<file path="src/rtl/ps2_pkg.sv">
// rtl/ps2_pkg.sv - shared types and helpers for the PS/2 receiver
package ps2_pkg;

    typedef enum logic [1:0] {IDLE, DATA, PARITY, STOP} ps2_state_t;

    localparam int PS2_DATA_BITS = 8;

    function automatic logic odd_parity(input logic [PS2_DATA_BITS-1:0] d);
        return ~^d;
    endfunction

endpackage

</file>
<file path="src/rtl/ps2_clk_filter.sv">
// rtl/ps2_clk_filter.sv - debounces the synced PS/2 clock and strobes on its falling edge
module ps2_clk_filter #(
    parameter int FILTER_LEN = 8
) (
    input  logic clk,
    input  logic rst_n,
    input  logic clk_sync,
    output logic clk_filt,
    output logic fall_strobe
);

    localparam int CNT_W = (FILTER_LEN > 2) ? $clog2(FILTER_LEN) : 1;
    localparam logic [CNT_W-1:0] CNT_LAST = CNT_W'(FILTER_LEN - 1);

    logic [CNT_W-1:0] cnt;

    // The filtered clock only follows the synced clock after it has differed
    // for FILTER_LEN consecutive cycles; any match in between restarts the count.
    always_ff @(posedge clk or negedge rst_n) begin
        if (!rst_n) begin
            cnt         <= '0;
            clk_filt    <= 1'b1;
            fall_strobe <= 1'b0;
        end else begin
            fall_strobe <= 1'b0;
            if (clk_sync != clk_filt) begin
                if (cnt == CNT_LAST) begin
                    cnt         <= '0;
                    clk_filt    <= clk_sync;
                    fall_strobe <= clk_filt;
                end else begin
                    cnt <= cnt + CNT_W'(1);
                end
            end else begin
                cnt <= '0;
            end
        end
    end

endmodule

</file>
<file path="src/rtl/sync.sv">
// rtl/sync.sv - two-flop synchronizer for an asynchronous input
module sync #(
    parameter logic RESET_VAL = 1'b1
) (
    input  logic clk,
    input  logic rst_n,
    input  logic d,
    output logic q
);

    logic meta;

    always_ff @(posedge clk or negedge rst_n) begin
        if (!rst_n) begin
            meta <= RESET_VAL;
            q    <= RESET_VAL;
        end else begin
            meta <= d;
            q    <= meta;
        end
    end

endmodule

</file>
<file path="src/rtl/ps2_rx.sv">
// rtl/ps2_rx.sv - PS/2 device-to-host frame receiver with valid/ready byte output
module ps2_rx
    import ps2_pkg::*;
#(
    parameter int CLK_FREQ   = 10_000_000,
    parameter int FILTER_LEN = 8,
    parameter int TIMEOUT_US = 2000
) (
    input  logic                     clk,
    input  logic                     rst_n,
    input  logic                     ps2_clk,
    input  logic                     ps2_data,
    output logic [PS2_DATA_BITS-1:0] rx_data,
    output logic                     rx_valid,
    input  logic                     rx_ready,
    output logic                     busy,
    output logic                     parity_err,
    output logic                     frame_err,
    output logic                     overflow
);

    localparam int TIMEOUT_CYCLES = CLK_FREQ / 1_000_000 * TIMEOUT_US;
    localparam int TO_W = (TIMEOUT_CYCLES > 2) ? $clog2(TIMEOUT_CYCLES) : 1;
    localparam logic [TO_W-1:0] TO_LAST = TO_W'(TIMEOUT_CYCLES - 1);

    logic clk_s;
    logic data_s;
    logic clk_filt;
    logic strobe;

    ps2_state_t               state;
    logic [2:0]               bitcnt;
    logic [PS2_DATA_BITS-1:0] shift;
    logic                     par;
    logic [TO_W-1:0]          to_cnt;

    sync #(.RESET_VAL(1'b1)) u_sync_clk (
        .clk   (clk),
        .rst_n (rst_n),
        .d     (ps2_clk),
        .q     (clk_s)
    );

    sync #(.RESET_VAL(1'b1)) u_sync_data (
        .clk   (clk),
        .rst_n (rst_n),
        .d     (ps2_data),
        .q     (data_s)
    );

    ps2_clk_filter #(.FILTER_LEN(FILTER_LEN)) u_filter (
        .clk         (clk),
        .rst_n       (rst_n),
        .clk_sync    (clk_s),
        .clk_filt    (clk_filt),
        .fall_strobe (strobe)
    );

    assign busy = (state != IDLE);

    always_ff @(posedge clk or negedge rst_n) begin
        if (!rst_n) begin
            state      <= IDLE;
            bitcnt     <= '0;
            shift      <= '0;
            par        <= 1'b0;
            to_cnt     <= '0;
            rx_data    <= '0;
            rx_valid   <= 1'b0;
            parity_err <= 1'b0;
            frame_err  <= 1'b0;
            overflow   <= 1'b0;
        end else begin
            parity_err <= 1'b0;
            frame_err  <= 1'b0;
            overflow   <= 1'b0;

            if (rx_valid && rx_ready)
                rx_valid <= 1'b0;

            if (state == IDLE || strobe)
                to_cnt <= '0;
            else
                to_cnt <= to_cnt + TO_W'(1);

            // A stalled device abandons the partial byte; the next start bit resyncs.
            if (state != IDLE && !strobe && to_cnt == TO_LAST) begin
                state     <= IDLE;
                frame_err <= 1'b1;
            end else if (strobe) begin
                case (state)
                    IDLE: begin
                        if (!data_s) begin
                            state  <= DATA;
                            bitcnt <= '0;
                        end
                    end
                    DATA: begin
                        shift <= {data_s, shift[PS2_DATA_BITS-1:1]};
                        if (bitcnt == 3'd7)
                            state <= PARITY;
                        else
                            bitcnt <= bitcnt + 3'd1;
                    end
                    PARITY: begin
                        par   <= data_s;
                        state <= STOP;
                    end
                    STOP: begin
                        state <= IDLE;
                        if (!data_s) begin
                            frame_err <= 1'b1;
                        end else if (odd_parity(shift) != par) begin
                            parity_err <= 1'b1;
                        end else if (!rx_valid || rx_ready) begin
                            rx_data  <= shift;
                            rx_valid <= 1'b1;
                        end else begin
                            overflow <= 1'b1;
                        end
                    end
                    default: state <= IDLE;
                endcase
            end
        end
    end

endmodule

</file>
<file path="config.mk">
export PLATFORM = ihp-sg13g2
export DESIGN_NAME = ps2_rx
export DESIGN_NICKNAME = d
export VERILOG_FILES = /design/src/rtl/ps2_pkg.sv /design/src/rtl/ps2_clk_filter.sv /design/src/rtl/sync.sv /design/src/rtl/ps2_rx.sv
export SDC_FILE = /design/constraint.sdc
export NUM_CORES = 1
export LEC_CHECK = 0
export BUFFER_PORTS_ARGS = -buffer_cell sg13g2_buf_2
export CORE_MARGIN = 18
export CORE_UTILIZATION = 52
export DETAILED_ROUTE_END_ITERATION = 10
export PLACE_DENSITY = 0.74
export SLEW_MARGIN = 20
export SYNTH_ARGS = -nofsm -noshare
export SYNTH_HDL_FRONTEND = slang
export SYNTH_SLANG_ARGS = --single-unit
</file>
<file path="constraint.sdc">
create_clock -name clk -period 0.95 [get_ports clk]
set_input_delay 0.19 -clock clk [delete_from_list [all_inputs] [get_ports clk]]
set_output_delay 0.19 -clock clk [all_outputs]
set_load 0.01 [all_outputs]
</file>
==> run summary, run 1 <==
outcome -> finished, violations left
failing checks -> negative setup slack
P&R area growth vs syn -> 24.4%
DRT iter0 DRCs -> 102
Design Power -> 4.10 mW
Max Fclk -> 906 MHz
total gr overflow -> 0
cell count after synthesis -> 191
xor/xnor share of the synthesized area -> 0.0880
multi-input logic area -> 1440 sq um
maximum VDD drop -> 8780 uV
most frequent cells in the layout -> 51 x buf_1, 41 x dfrbpq_1, 28 x buf_2
Top Ports -> 18
post-DP HPWL -> 4.35 mm
DR vias -> 1630
fin crit share -> 1.16
maxcap violations -> 0
ratio of cells with drive above 1 in the final layout -> 0.226
vias in the first global route -> 1596
clock-pin slew on the worst setup and hold paths -> 0.05 ns
DIE AREA -> 15200 sq um
H-tree Lvls -> 3
TAP cells -> 0
post-synthesis cell area -> 3960 sq um
Leakage -> 177 nW
Setup WS post-layout -> -0.154 ns
multiplexer share of the synthesized area -> 0.0738
P per Cell Area -> 832 nW/um^2
clk sink count -> 50
Starting Density -> 0.548
total core area -> 7220 sq um
Filler cells -> 315
clk buf depth -> 2
num rows -> 22
sequential-to-total area share from yosys stat -> 0.619
Syn. warnings -> 1
CP cell instances -> xnor2_1 -> xnor2_1 -> xnor2_1 -> mux2_2 -> mux2_1
final hold vios -> 0
Worst Path Arrival -> 1.21 ns
first-pass GRT wire length -> 9.85 mm
final setup violation count -> 24
CP Buf/Inv Count -> 0
max_slew headroom -> 0.909
TritonCTS Buffers -> 9
unrepaired setup endpoints after global routing -> true
ANT cells -> 0
Cells after DPL -> 251
FF/Latch Area -> 2470 sq um
Slew Viols, Final -> 0
Worst Setup Path Type -> reg -> reg
post-synthesis compound-gate area fraction -> 0.0371
DR WL/cell -> 21.7 microns
fin nets -> 288
CP Max Fanout -> 8
drt via density -> 5.66
DRC viols -> 0
top cell type by total area after synthesis -> dfrbpq_1
required time worst endpoint -> 1.06 ns
initial antenna violation count -> 0
CTS tree -> built
Hold Path Class -> in -> reg
synthesized area per cell -> 20.7 sq um
main combinational cell family by area after synthesis -> simple AND/OR/NAND/NOR gates
Critical Path Sink Type -> flip-flop
crit start category -> flip-flop
first drt pass iteration count -> 4
PortBufs -> 17
commonest non-fill, non-tap cell in the layout -> buf_1
Crit path top cell by count -> xnor2_1
max-fanout violation count -> 0
Fin Clk Skew -> 0.00566 ns
synthesized flop and latch total -> 50
slowest stage cell, crit path -> mux2_2
Die Y -> 123 microns
top cell type's share of synthesized area -> 0.619
DRT antenna net count -> 0
final non-filler cell total -> 288
Clock Latency Late Sink -> 0.23 ns
Tmin final -> 1.10 ns
largest net degree at the start of global routing -> 9
CP top delay family -> multiplexers
Tightest Pin Transition -> 0.229 ns
synth unique cells -> 27
root cell of the clock tree -> buf_4
gpl congestion -> 0.469
gr usage total -> 0.0568
simple-gate share of the synthesized area -> 0.153
die width -> 123 microns
Synth Net Count -> 196
Worst path max stage delay -> 0.28 ns
largest cells by area after synthesis -> dfrbpq_1 62%, mux2_1 6.9%, xnor2_1 4.8%
Routed WL -> 6.25 mm
==> timing repair <==
item	in CTS	in global routing
gates cloned	0	0
gates resized for setup	14	13
setup buffers	17	9
hold buffers	0	0
pin swaps	18	16
endpoints found under the setup margin	31	35
==> sequential cells by signal, indices dropped and copies added (netlist names) <==
signal / count
rx_data: 8
parity_err: 1
u_sync_data.meta: 1
u_sync_clk.q: 1
u_filter.fall_strobe: 1
bitcnt: 3
u_filter.cnt: 3
shift: 8
u_sync_clk.meta: 1
u_sync_data.q: 1
frame_err: 1
rx_valid: 1
state: 2
overflow: 1
u_filter.clk_filt: 1
par: 1
to_cnt: 15
==> worst register-to-register path: stages, from the launching register on <==
cell and delay [ns]:
dfrbpq_2 0.19, xnor2_1 0.10, xnor2_1 0.12, xnor2_1 0.13, mux2_2 0.28, mux2_1 0.17
==> per-layer routing <==
layer   vias to the layer above  wire length (microns)  global-route usage
Metal5                        -                      0                   0
Metal3                       32                   2300              0.0762
Metal1                      872                      -                   -
Metal2                      726                   3800               0.162
Metal4                        0                    144                   0
==> power by group <==
part	internal, mW	switching (mW)	total (mW)
sequential	2.96	0.0448	3.01
combinational	0.120	0.147	0.267
clock	0.380	0.445	0.825
total	3.46	0.637	4.10
==> cells in the mapped netlist (all sizes together) <==
| cell type | instances |
|---|---|
| xnor2 | 13 |
| nand2b | 3 |
| a21oi | 4 |
| xor2 | 11 |
| nand4 | 5 |
| nor2 | 21 |
| nor4 | 1 |
| or4 | 1 |
| nand2 | 14 |
| and4 | 2 |
| or2 | 1 |
| inv | 10 |
| buf | 5 |
| nor3 | 3 |
| and2 | 5 |
| nor2b | 3 |
| and3 | 1 |
| dfrbpq | 50 |
| o21ai | 11 |
| nand3 | 9 |
| mux2 | 16 |
| nand3b | 1 |
| a22oi | 1 |
==> path summary, 6_finish.rpt <==
kind / from / to / slack, ns / depth (start not counted)
max: shift[4]$_DFFE_PN0P_ / rx_data[3]$_DFFE_PN0P_ / -0.15 / 5
max in group asynchronous: rst_n / u_sync_clk.meta$_DFF_PN1_ / 0.44 / 3
max reg2reg: shift[4]$_DFFE_PN0P_ / rx_data[3]$_DFFE_PN0P_ / -0.15 / 5
min: ps2_data / u_sync_data.meta$_DFF_PN1_ / 0.06 / 2
min in group asynchronous: rst_n / u_filter.fall_strobe$_DFF_PN0_ / 0.21 / 1
min reg2reg: u_sync_data.meta$_DFF_PN1_ / u_sync_data.q$_DFF_PN1_ / 0.20 / 0
==> layout make-up <==
type | instances | share of cell area
clock buffers | 10 | 0.0280
clock inverters | 6 | 0.00663
inverters | 10 | 0.0111
multi-input cells | 126 | 0.292
flip-flops and latches | 50 | 0.501
repair buffers | 86 | 0.162
==> through the flow <==
stage | util | hold slack (ns) | cell area, sq um | worst slack, ns | setup TNS (ns)
after floorplan | - | 0.184 | 3980 | -0.118 | -1.05
after global placement | 0.620 | 0.188 | 4480 | -0.0997 | -1.36
after detailed placement | 0.620 | 0.191 | 4480 | -0.160 | -2.16
after CTS | 0.666 | 0.0543 | 4810 | -0.144 | -1.71
after global routing | 0.682 | 0.0431 | 4920 | -0.215 | -3.50
final | 0.682 | 0.0618 | 4920 | -0.154 | -1.87
==> logic make-up (layout without fill, tap and decap cells) <==
| kind of cell | count (synthesis) | after routing |
|---|---|---|
| AOI/OAI and AO/OA | 16 | 16 |
| xor gates and xnor gates | 24 | 24 |
| and+or+nand+nor | 70 | 70 |
| muxes | 16 | 16 |
| DFF | 50 | 50 |
| buffers and inverters | 15 | 112 |
Power figures use the tool's default switching activity.
==> run 2, diff against run 1 <==
CORE_MARGIN = 20   (was 18)
GPL_TIMING_DRIVEN = 0   (was not set)
RECOVER_POWER = 25   (was not set)
==> run 2 against run 1 <==
Net effect: fmax down 4.5%; sequential cell count unchanged; register-to-register slack worse by 0.05 ns; worst setup slack worse by 0.053 ns; clock power up 0.6%; the run still ends with negative setup slack unresolved.
==> run summary, run 2 (synthesized netlist as in run 1, its figures left out) <==
outcome -> finished, violations left
failing checks -> negative setup slack
clock-pin slew on the worst setup and hold paths -> 0.05 ns
Tightest Pin Transition -> 0.237 ns
final hold vios -> 0
R2R Setup Slk -> -0.21 ns
maxcap violations -> 0
DRT antenna net count -> 0
Regs by FF count -> to_cnt (15), rx_data (8), shift (8)
Fin Clk Skew -> 0.00271 ns
DRT iter0 DRCs -> 73
clk buf depth -> 2
total gr overflow -> 0
Worst Setup EP -> rx_data[4]$_DFFE_PN0P_
Design Power -> 4.11 mW
fin nets -> 260
crit start category -> flip-flop
first-pass GRT wire length -> 9.68 mm
Slew Viols, Final -> 0
Tmin final -> 1.16 ns
largest net degree at the start of global routing -> 9
Placement Cell Area -> 4220 sq um
combinational share of power -> 0.066
P per Cell Area -> 875 nW/um^2
Critical Path Stages -> 6
Min-Delay Startpoint -> ps2_clk
CP top delay family -> XOR/XNOR gates
R2R cell count -> 6
Top Ports -> 18
Leakage -> 189 nW
Hold Path Class -> in -> reg
unrepaired setup endpoints after global routing -> true
most frequent cells in the layout -> 38 x dfrbpq_1, 32 x buf_1, 20 x nor2_1, 20 x buf_2, 16 x inv_1
ratio of cells with drive above 1 in the final layout -> 0.235
Worst Path Arrival -> 1.27 ns
root cell of the clock tree -> buf_4
DR WL/cell -> 23.3 microns
Starting Density -> 0.548
DRC viols -> 0
total internal power -> 3.47 mW
first drt pass iteration count -> 4
Max Fclk -> 864 MHz
crit path from -> shift[4]$_DFFE_PN0P_
maximum VDD drop -> 11200 uV
gpl congestion -> 0.475
Worst Setup Path Type -> reg -> reg
Filler cells -> 327
DIE AREA -> 16200 sq um
Die Y -> 127 microns
gr usage total -> 0.0542
CP Max Fanout -> 8
post-DP HPWL -> 4.13 mm
CP Buf/Inv Count -> 1
TAP cells -> 0
initial antenna violation count -> 0
commonest non-fill, non-tap cell in the layout -> dfrbpq_1
Crit path top cell by count -> xnor2_1
Critical Path Sink Type -> flip-flop
FF/Latch Area -> 2470 sq um
final instance area -> 4700 sq um
CTS tree -> built
Crit Reg-Reg Endpoint -> rx_data[4]$_DFFE_PN0P_
max_slew headroom -> 0.905
clk sink count -> 50
PortBufs -> 17
total core area -> 7220 sq um
multi-input logic area -> 1450 sq um
max-fanout violation count -> 0
P&R area growth vs syn -> 18.7%
Sw Pwr -> 0.644 mW
vias in the first global route -> 1557
Setup WS post-layout -> -0.207 ns
final setup violation count -> 20
DR vias -> 1546
TritonCTS Buffers -> 9
Reg power frac -> 0.732
Worst path max stage delay -> 0.22 ns
Worst R2R Start -> shift[4]$_DFFE_PN0P_
fin crit share -> 1.22
max reg flops -> 15
CP cell instances -> xnor2_1 -> xnor2_1 -> xnor2_1 -> mux2_2 -> buf_8 -> mux2_1
slowest stage cell, crit path -> mux2_2
ANT cells -> 0
num rows -> 22
drt via density -> 5.95
required time worst endpoint -> 1.06 ns
Util after Layout -> 0.650
Sw Share -> 0.157
clock power share -> 0.202
die width -> 127 microns
H-tree Lvls -> 3
largest register by flop count -> to_cnt
Routed WL -> 6.07 mm
Clock Latency Late Sink -> 0.23 ns
## run 2: cell types whose count changed in the layout (fill, tap and decap cells not counted), moves of 2 or more
cell,delta
buf_8,-2
dfrbpq_1,-3
buf_2,-8
buf_1,-19
dfrbpq_2,+3
## run 2: what timing repair did
action                     in CTS  in global routing
pin swaps                      15                 12
gates resized for setup        22                 12
setup endpoints to repair      35                 34
hold buffers                    0                  0
setup buffers                  18                  7
## run 2: routing by layer
metal | routed length (microns) | track usage | vias up
Metal1 | - | - | 810
Metal2 | 3520 | 0.153 | 711
Metal3 | 2410 | 0.0736 | 25
Metal4 | 141 | 0 | 0
Metal5 | 0 | 0 | -
## run 2: cell type report
| class | instances | share of cell area |
|---|---|---|
| flip-flops and latches | 50 | 0.526 |
| multi-input cells | 126 | 0.308 |
| repair buffers | 53 | 0.0989 |
| clock buffers | 10 | 0.0294 |
| plain buffers | 5 | 0.0189 |
| inverters | 10 | 0.0116 |
| clock inverters | 6 | 0.00695 |
## run 2: worst register-to-register path, stage by stage, from the launching register on
cell,delay [ns]
dfrbpq_2,0.20
xnor2_1,0.11
xnor2_1,0.12
xnor2_1,0.16
mux2_2,0.22
buf_8,0.09
mux2_1,0.14
## run 2: power groups by stage
stage | combinational (mW) | sequential [mW] | clock, mW
CTS | 0.268 | 3.00 | 0.865
detailed placement | 0.205 | 3.05 | 0
floorplan | 0.123 | 3.04 | 0
global placement | 0.178 | 3.04 | 0
global route | 0.303 | 3.01 | 0.945
finish | 0.272 | 3.01 | 0.830
## run 2: through the flow
step | setup TNS [ns] | cells | hold WS (ns) | setup slack, ns
floorplan | -1.05 | 191 | 0.184 | -0.118
finish | -2.55 | 260 | 0.0631 | -0.207
CTS | -2.21 | 254 | 0.0547 | -0.192
global placement | -4.08 | 208 | 0.185 | -0.171
global route | -3.97 | 260 | 0.0435 | -0.281
detailed placement | -7.02 | 220 | 0.184 | -0.276
## run 2: how the worst min path moves through the flow
stage | end | slack, ns | cells past startpoint
after floorplan | u_sync_clk.q$_DFF_PN1_ | 0.18 | 0
after global placement | u_sync_data.q$_DFF_PN1_ | 0.18 | 0
after detailed placement | u_sync_data.q$_DFF_PN1_ | 0.18 | 0
after CTS | u_sync_clk.meta$_DFF_PN1_ | 0.05 | 2
after global routing | u_sync_data.meta$_DFF_PN1_ | 0.04 | 2
final | u_sync_clk.meta$_DFF_PN1_ | 0.06 | 2
==> run 3, diff against run 2 <==
ABC_AREA = 1   (was not set)
==> run 3 against run 2 <==
Net effect: the run still ends with negative setup slack unresolved; cell area increased by 2.8%; clock skew increased by 0.0011 ns; power decreased by 4.6%; sequential power decreased by 2%; synthesized area decreased by 2.7%; utilization increased by 2.6 points; non-clock buffer count increased by 6; worst setup slack got worse by 0.16 ns; sequential share of layout area decreased by 1.7 points; worst hold slack got worse by 0.0048 ns; die area decreased by 1.8%; cell count increased by 12%; critical endpoint is now to_cnt[14]$_DFF_PN0_.
==> run summary, run 3 <==
outcome -> finished, violations left
failing checks -> negative setup slack
DR vias -> 1634
R2R Setup Slk -> -0.37 ns
hold path depth -> 2
max_slew headroom -> 0.906
largest net degree at the start of global routing -> 9
largest cells by area after synthesis -> dfrbpq_1 64%, nor2_1 6.6%, inv_1 4.2%
Synth Net Count -> 219
synth unique cells -> 22
DIE AREA -> 15900 sq um
Metal4 wire len -> 101 microns
Tmin final -> 1.32 ns
Worst Setup Path Type -> reg -> reg
synthesized flop and latch total -> 50
gr usage total -> 0.0522
final hold vios -> 0
root cell of the clock tree -> buf_4
Metal3 routed WL -> 2.55 mm
hold_buf cts -> 0
Starting Density -> 0.539
Worst Setup EP -> to_cnt[14]$_DFF_PN0_
multi-input logic area -> 1370 sq um
top cell type's share of synthesized area -> 0.636
final non-filler cell total -> 290
DR WL/cell -> 21.4 microns
Design Power -> 3.92 mW
synthesized area per cell -> 18.0 sq um
P per Cell Area -> 812 nW/um^2
clock-pin slew on the worst setup and hold paths -> 0.05 ns
P&R area growth vs syn -> 25.3%
Hold WS -> 0.0583 ns
top cell type by total area after synthesis -> dfrbpq_1
fin crit share -> 1.39
Max Fclk -> 758 MHz
Filler cells -> 322
Util after Layout -> 0.676
ANT cells -> 0
Tightest Pin Transition -> 0.236 ns
sequential-to-total area share from yosys stat -> 0.636
Hold Path Class -> in -> reg
first drt pass iteration count -> 4
Clock Latency Late Sink -> 0.23 ns
final setup violation count -> 25
initial antenna violation count -> 0
vias in the first global route -> 1641
unrepaired setup endpoints after global routing -> true
DRC viols -> 0
Worst R2R Start -> to_cnt[3]$_DFF_PN0_
maxcap violations -> 0
Die Y -> 126 microns
commonest register cell after synthesis -> dfrbpq_1
clk sink count -> 50
crit start category -> flip-flop
Regs by FF count -> to_cnt (15), rx_data (8), shift (8)
Syn. warnings -> 1
R2R cell count -> 9
Cells after DPL -> 243
commonest non-fill, non-tap cell in the layout -> dfrbpq_1
total core area -> 7150 sq um
drt via density -> 5.63
most frequent cells in the layout -> 45 x dfrbpq_1, 35 x buf_1, 29 x inv_1
Worst Path Arrival -> 1.43 ns
max reg flops -> 15
CP Max Fanout -> 4
TAP cells -> 0
ratio of cells with drive above 1 in the final layout -> 0.310
first-pass GRT wire length -> 9.24 mm
cell count after synthesis -> 214
DP Worst Slack -> -0.489 ns
Slew Viols, Final -> 0
clk buf depth -> 2
required time worst endpoint -> 1.06 ns
Fin Clk Skew -> 0.00384 ns
FF/Latch Area -> 2460 sq um
maximum VDD drop -> 9390 uV
Min-Delay Startpoint -> ps2_clk
crit path from -> to_cnt[3]$_DFF_PN0_
TritonCTS Buffers -> 9
die width -> 126 microns
fin nets -> 291
Crit Reg-Reg Endpoint -> to_cnt[14]$_DFF_PN0_
total gr overflow -> 0
PortBufs -> 17
Top Ports -> 18
most frequent cell after synthesis -> dfrbpq_1
post-DP HPWL -> 3.78 mm
H-tree Lvls -> 3
DRT iter0 DRCs -> 53
num rows -> 22
Leakage -> 177 nW
Synth top cells by count -> 50 x dfrbpq_1, 35 x nor2_1, 30 x inv_1
max-fanout violation count -> 0
largest register by flop count -> to_cnt
wl on Metal2 -> 3.54 mm
Critical Path Sink Type -> flip-flop
CTS tree -> built
Setup WS post-layout -> -0.370 ns
DRT antenna net count -> 0
post-synthesis cell area -> 3850 sq um
Routed WL -> 6.20 mm
gpl congestion -> 0.470
## run 3: cell type report
type	instances	share of cell area
plain buffers	3	0.0116
repair buffers	61	0.124
inverters	30	0.0372
flip-flops and latches	50	0.509
multi-input cells	131	0.284
clock buffers	9	0.0271
clock inverters	6	0.00676
## run 3: kinds of logic after synthesis
| kind of cell | after synthesis | synth area share |
|---|---|---|
| buffers and inverters | 33 | 0.0485 |
| xor gates and xnor gates | 10 | 0.0377 |
| muxes | 3 | 0.0141 |
| AOI/OAI and AO/OA | 23 | 0.0556 |
| and+or+nand+nor | 95 | 0.209 |
| DFF | 50 | 0.636 |
## run 3: how the worst min path moves through the flow
| stage | end | slack [ns] |
|---|---|---|
| after floorplan | u_sync_clk.q$_DFF_PN1_ | 0.18 |
| after global placement | u_sync_clk.q$_DFF_PN1_ | 0.19 |
| after detailed placement | u_sync_data.q$_DFF_PN1_ | 0.19 |
| after CTS | u_sync_clk.meta$_DFF_PN1_ | 0.05 |
| after global routing | u_sync_data.meta$_DFF_PN1_ | 0.03 |
| final | u_sync_clk.meta$_DFF_PN1_ | 0.06 |
## run 3: critical path, stage by stage (launching register included)
cell and delay, ns:
dfrbpq_1 0.20, inv_1 0.06, nor3_2 0.10, nand4_1 0.17, nor3_2 0.11, nand3_1 0.17
nor3_2 0.18, nand2_2 0.09, nand2_2 0.04, nor2b_2 0.09
## run 3: timing repair
item                       CTS  global route
setup buffers               27            14
setup endpoints to repair   30            37
pin swaps                   13            17
gates resized for setup     20            42
## run 3: routing by layer
layer	global-route usage	part of all wire	vias up
Metal1	-	-	873
Metal2	0.135	0.57	733
Metal3	0.0811	0.41	28
Metal4	0	0.016	0
Metal5	0	0	-
## run 3: power by group
group	switching (mW)	total, mW	internal, mW
Clock	0.462	0.831	0.368
Sequential	0.0353	2.95	2.92
Combinational	0.0825	0.136	0.0534
Total	0.580	3.92	3.34
## run 3: stage by stage
stage | cell area [sq um] | setup TNS [ns]
floorplan | 3890 | -2.14
global placement | 4040 | -8.43
detailed placement | 4130 | -6.87
CTS | 4580 | -5.09
global route | 4830 | -6.41
finish | 4830 | -4.08
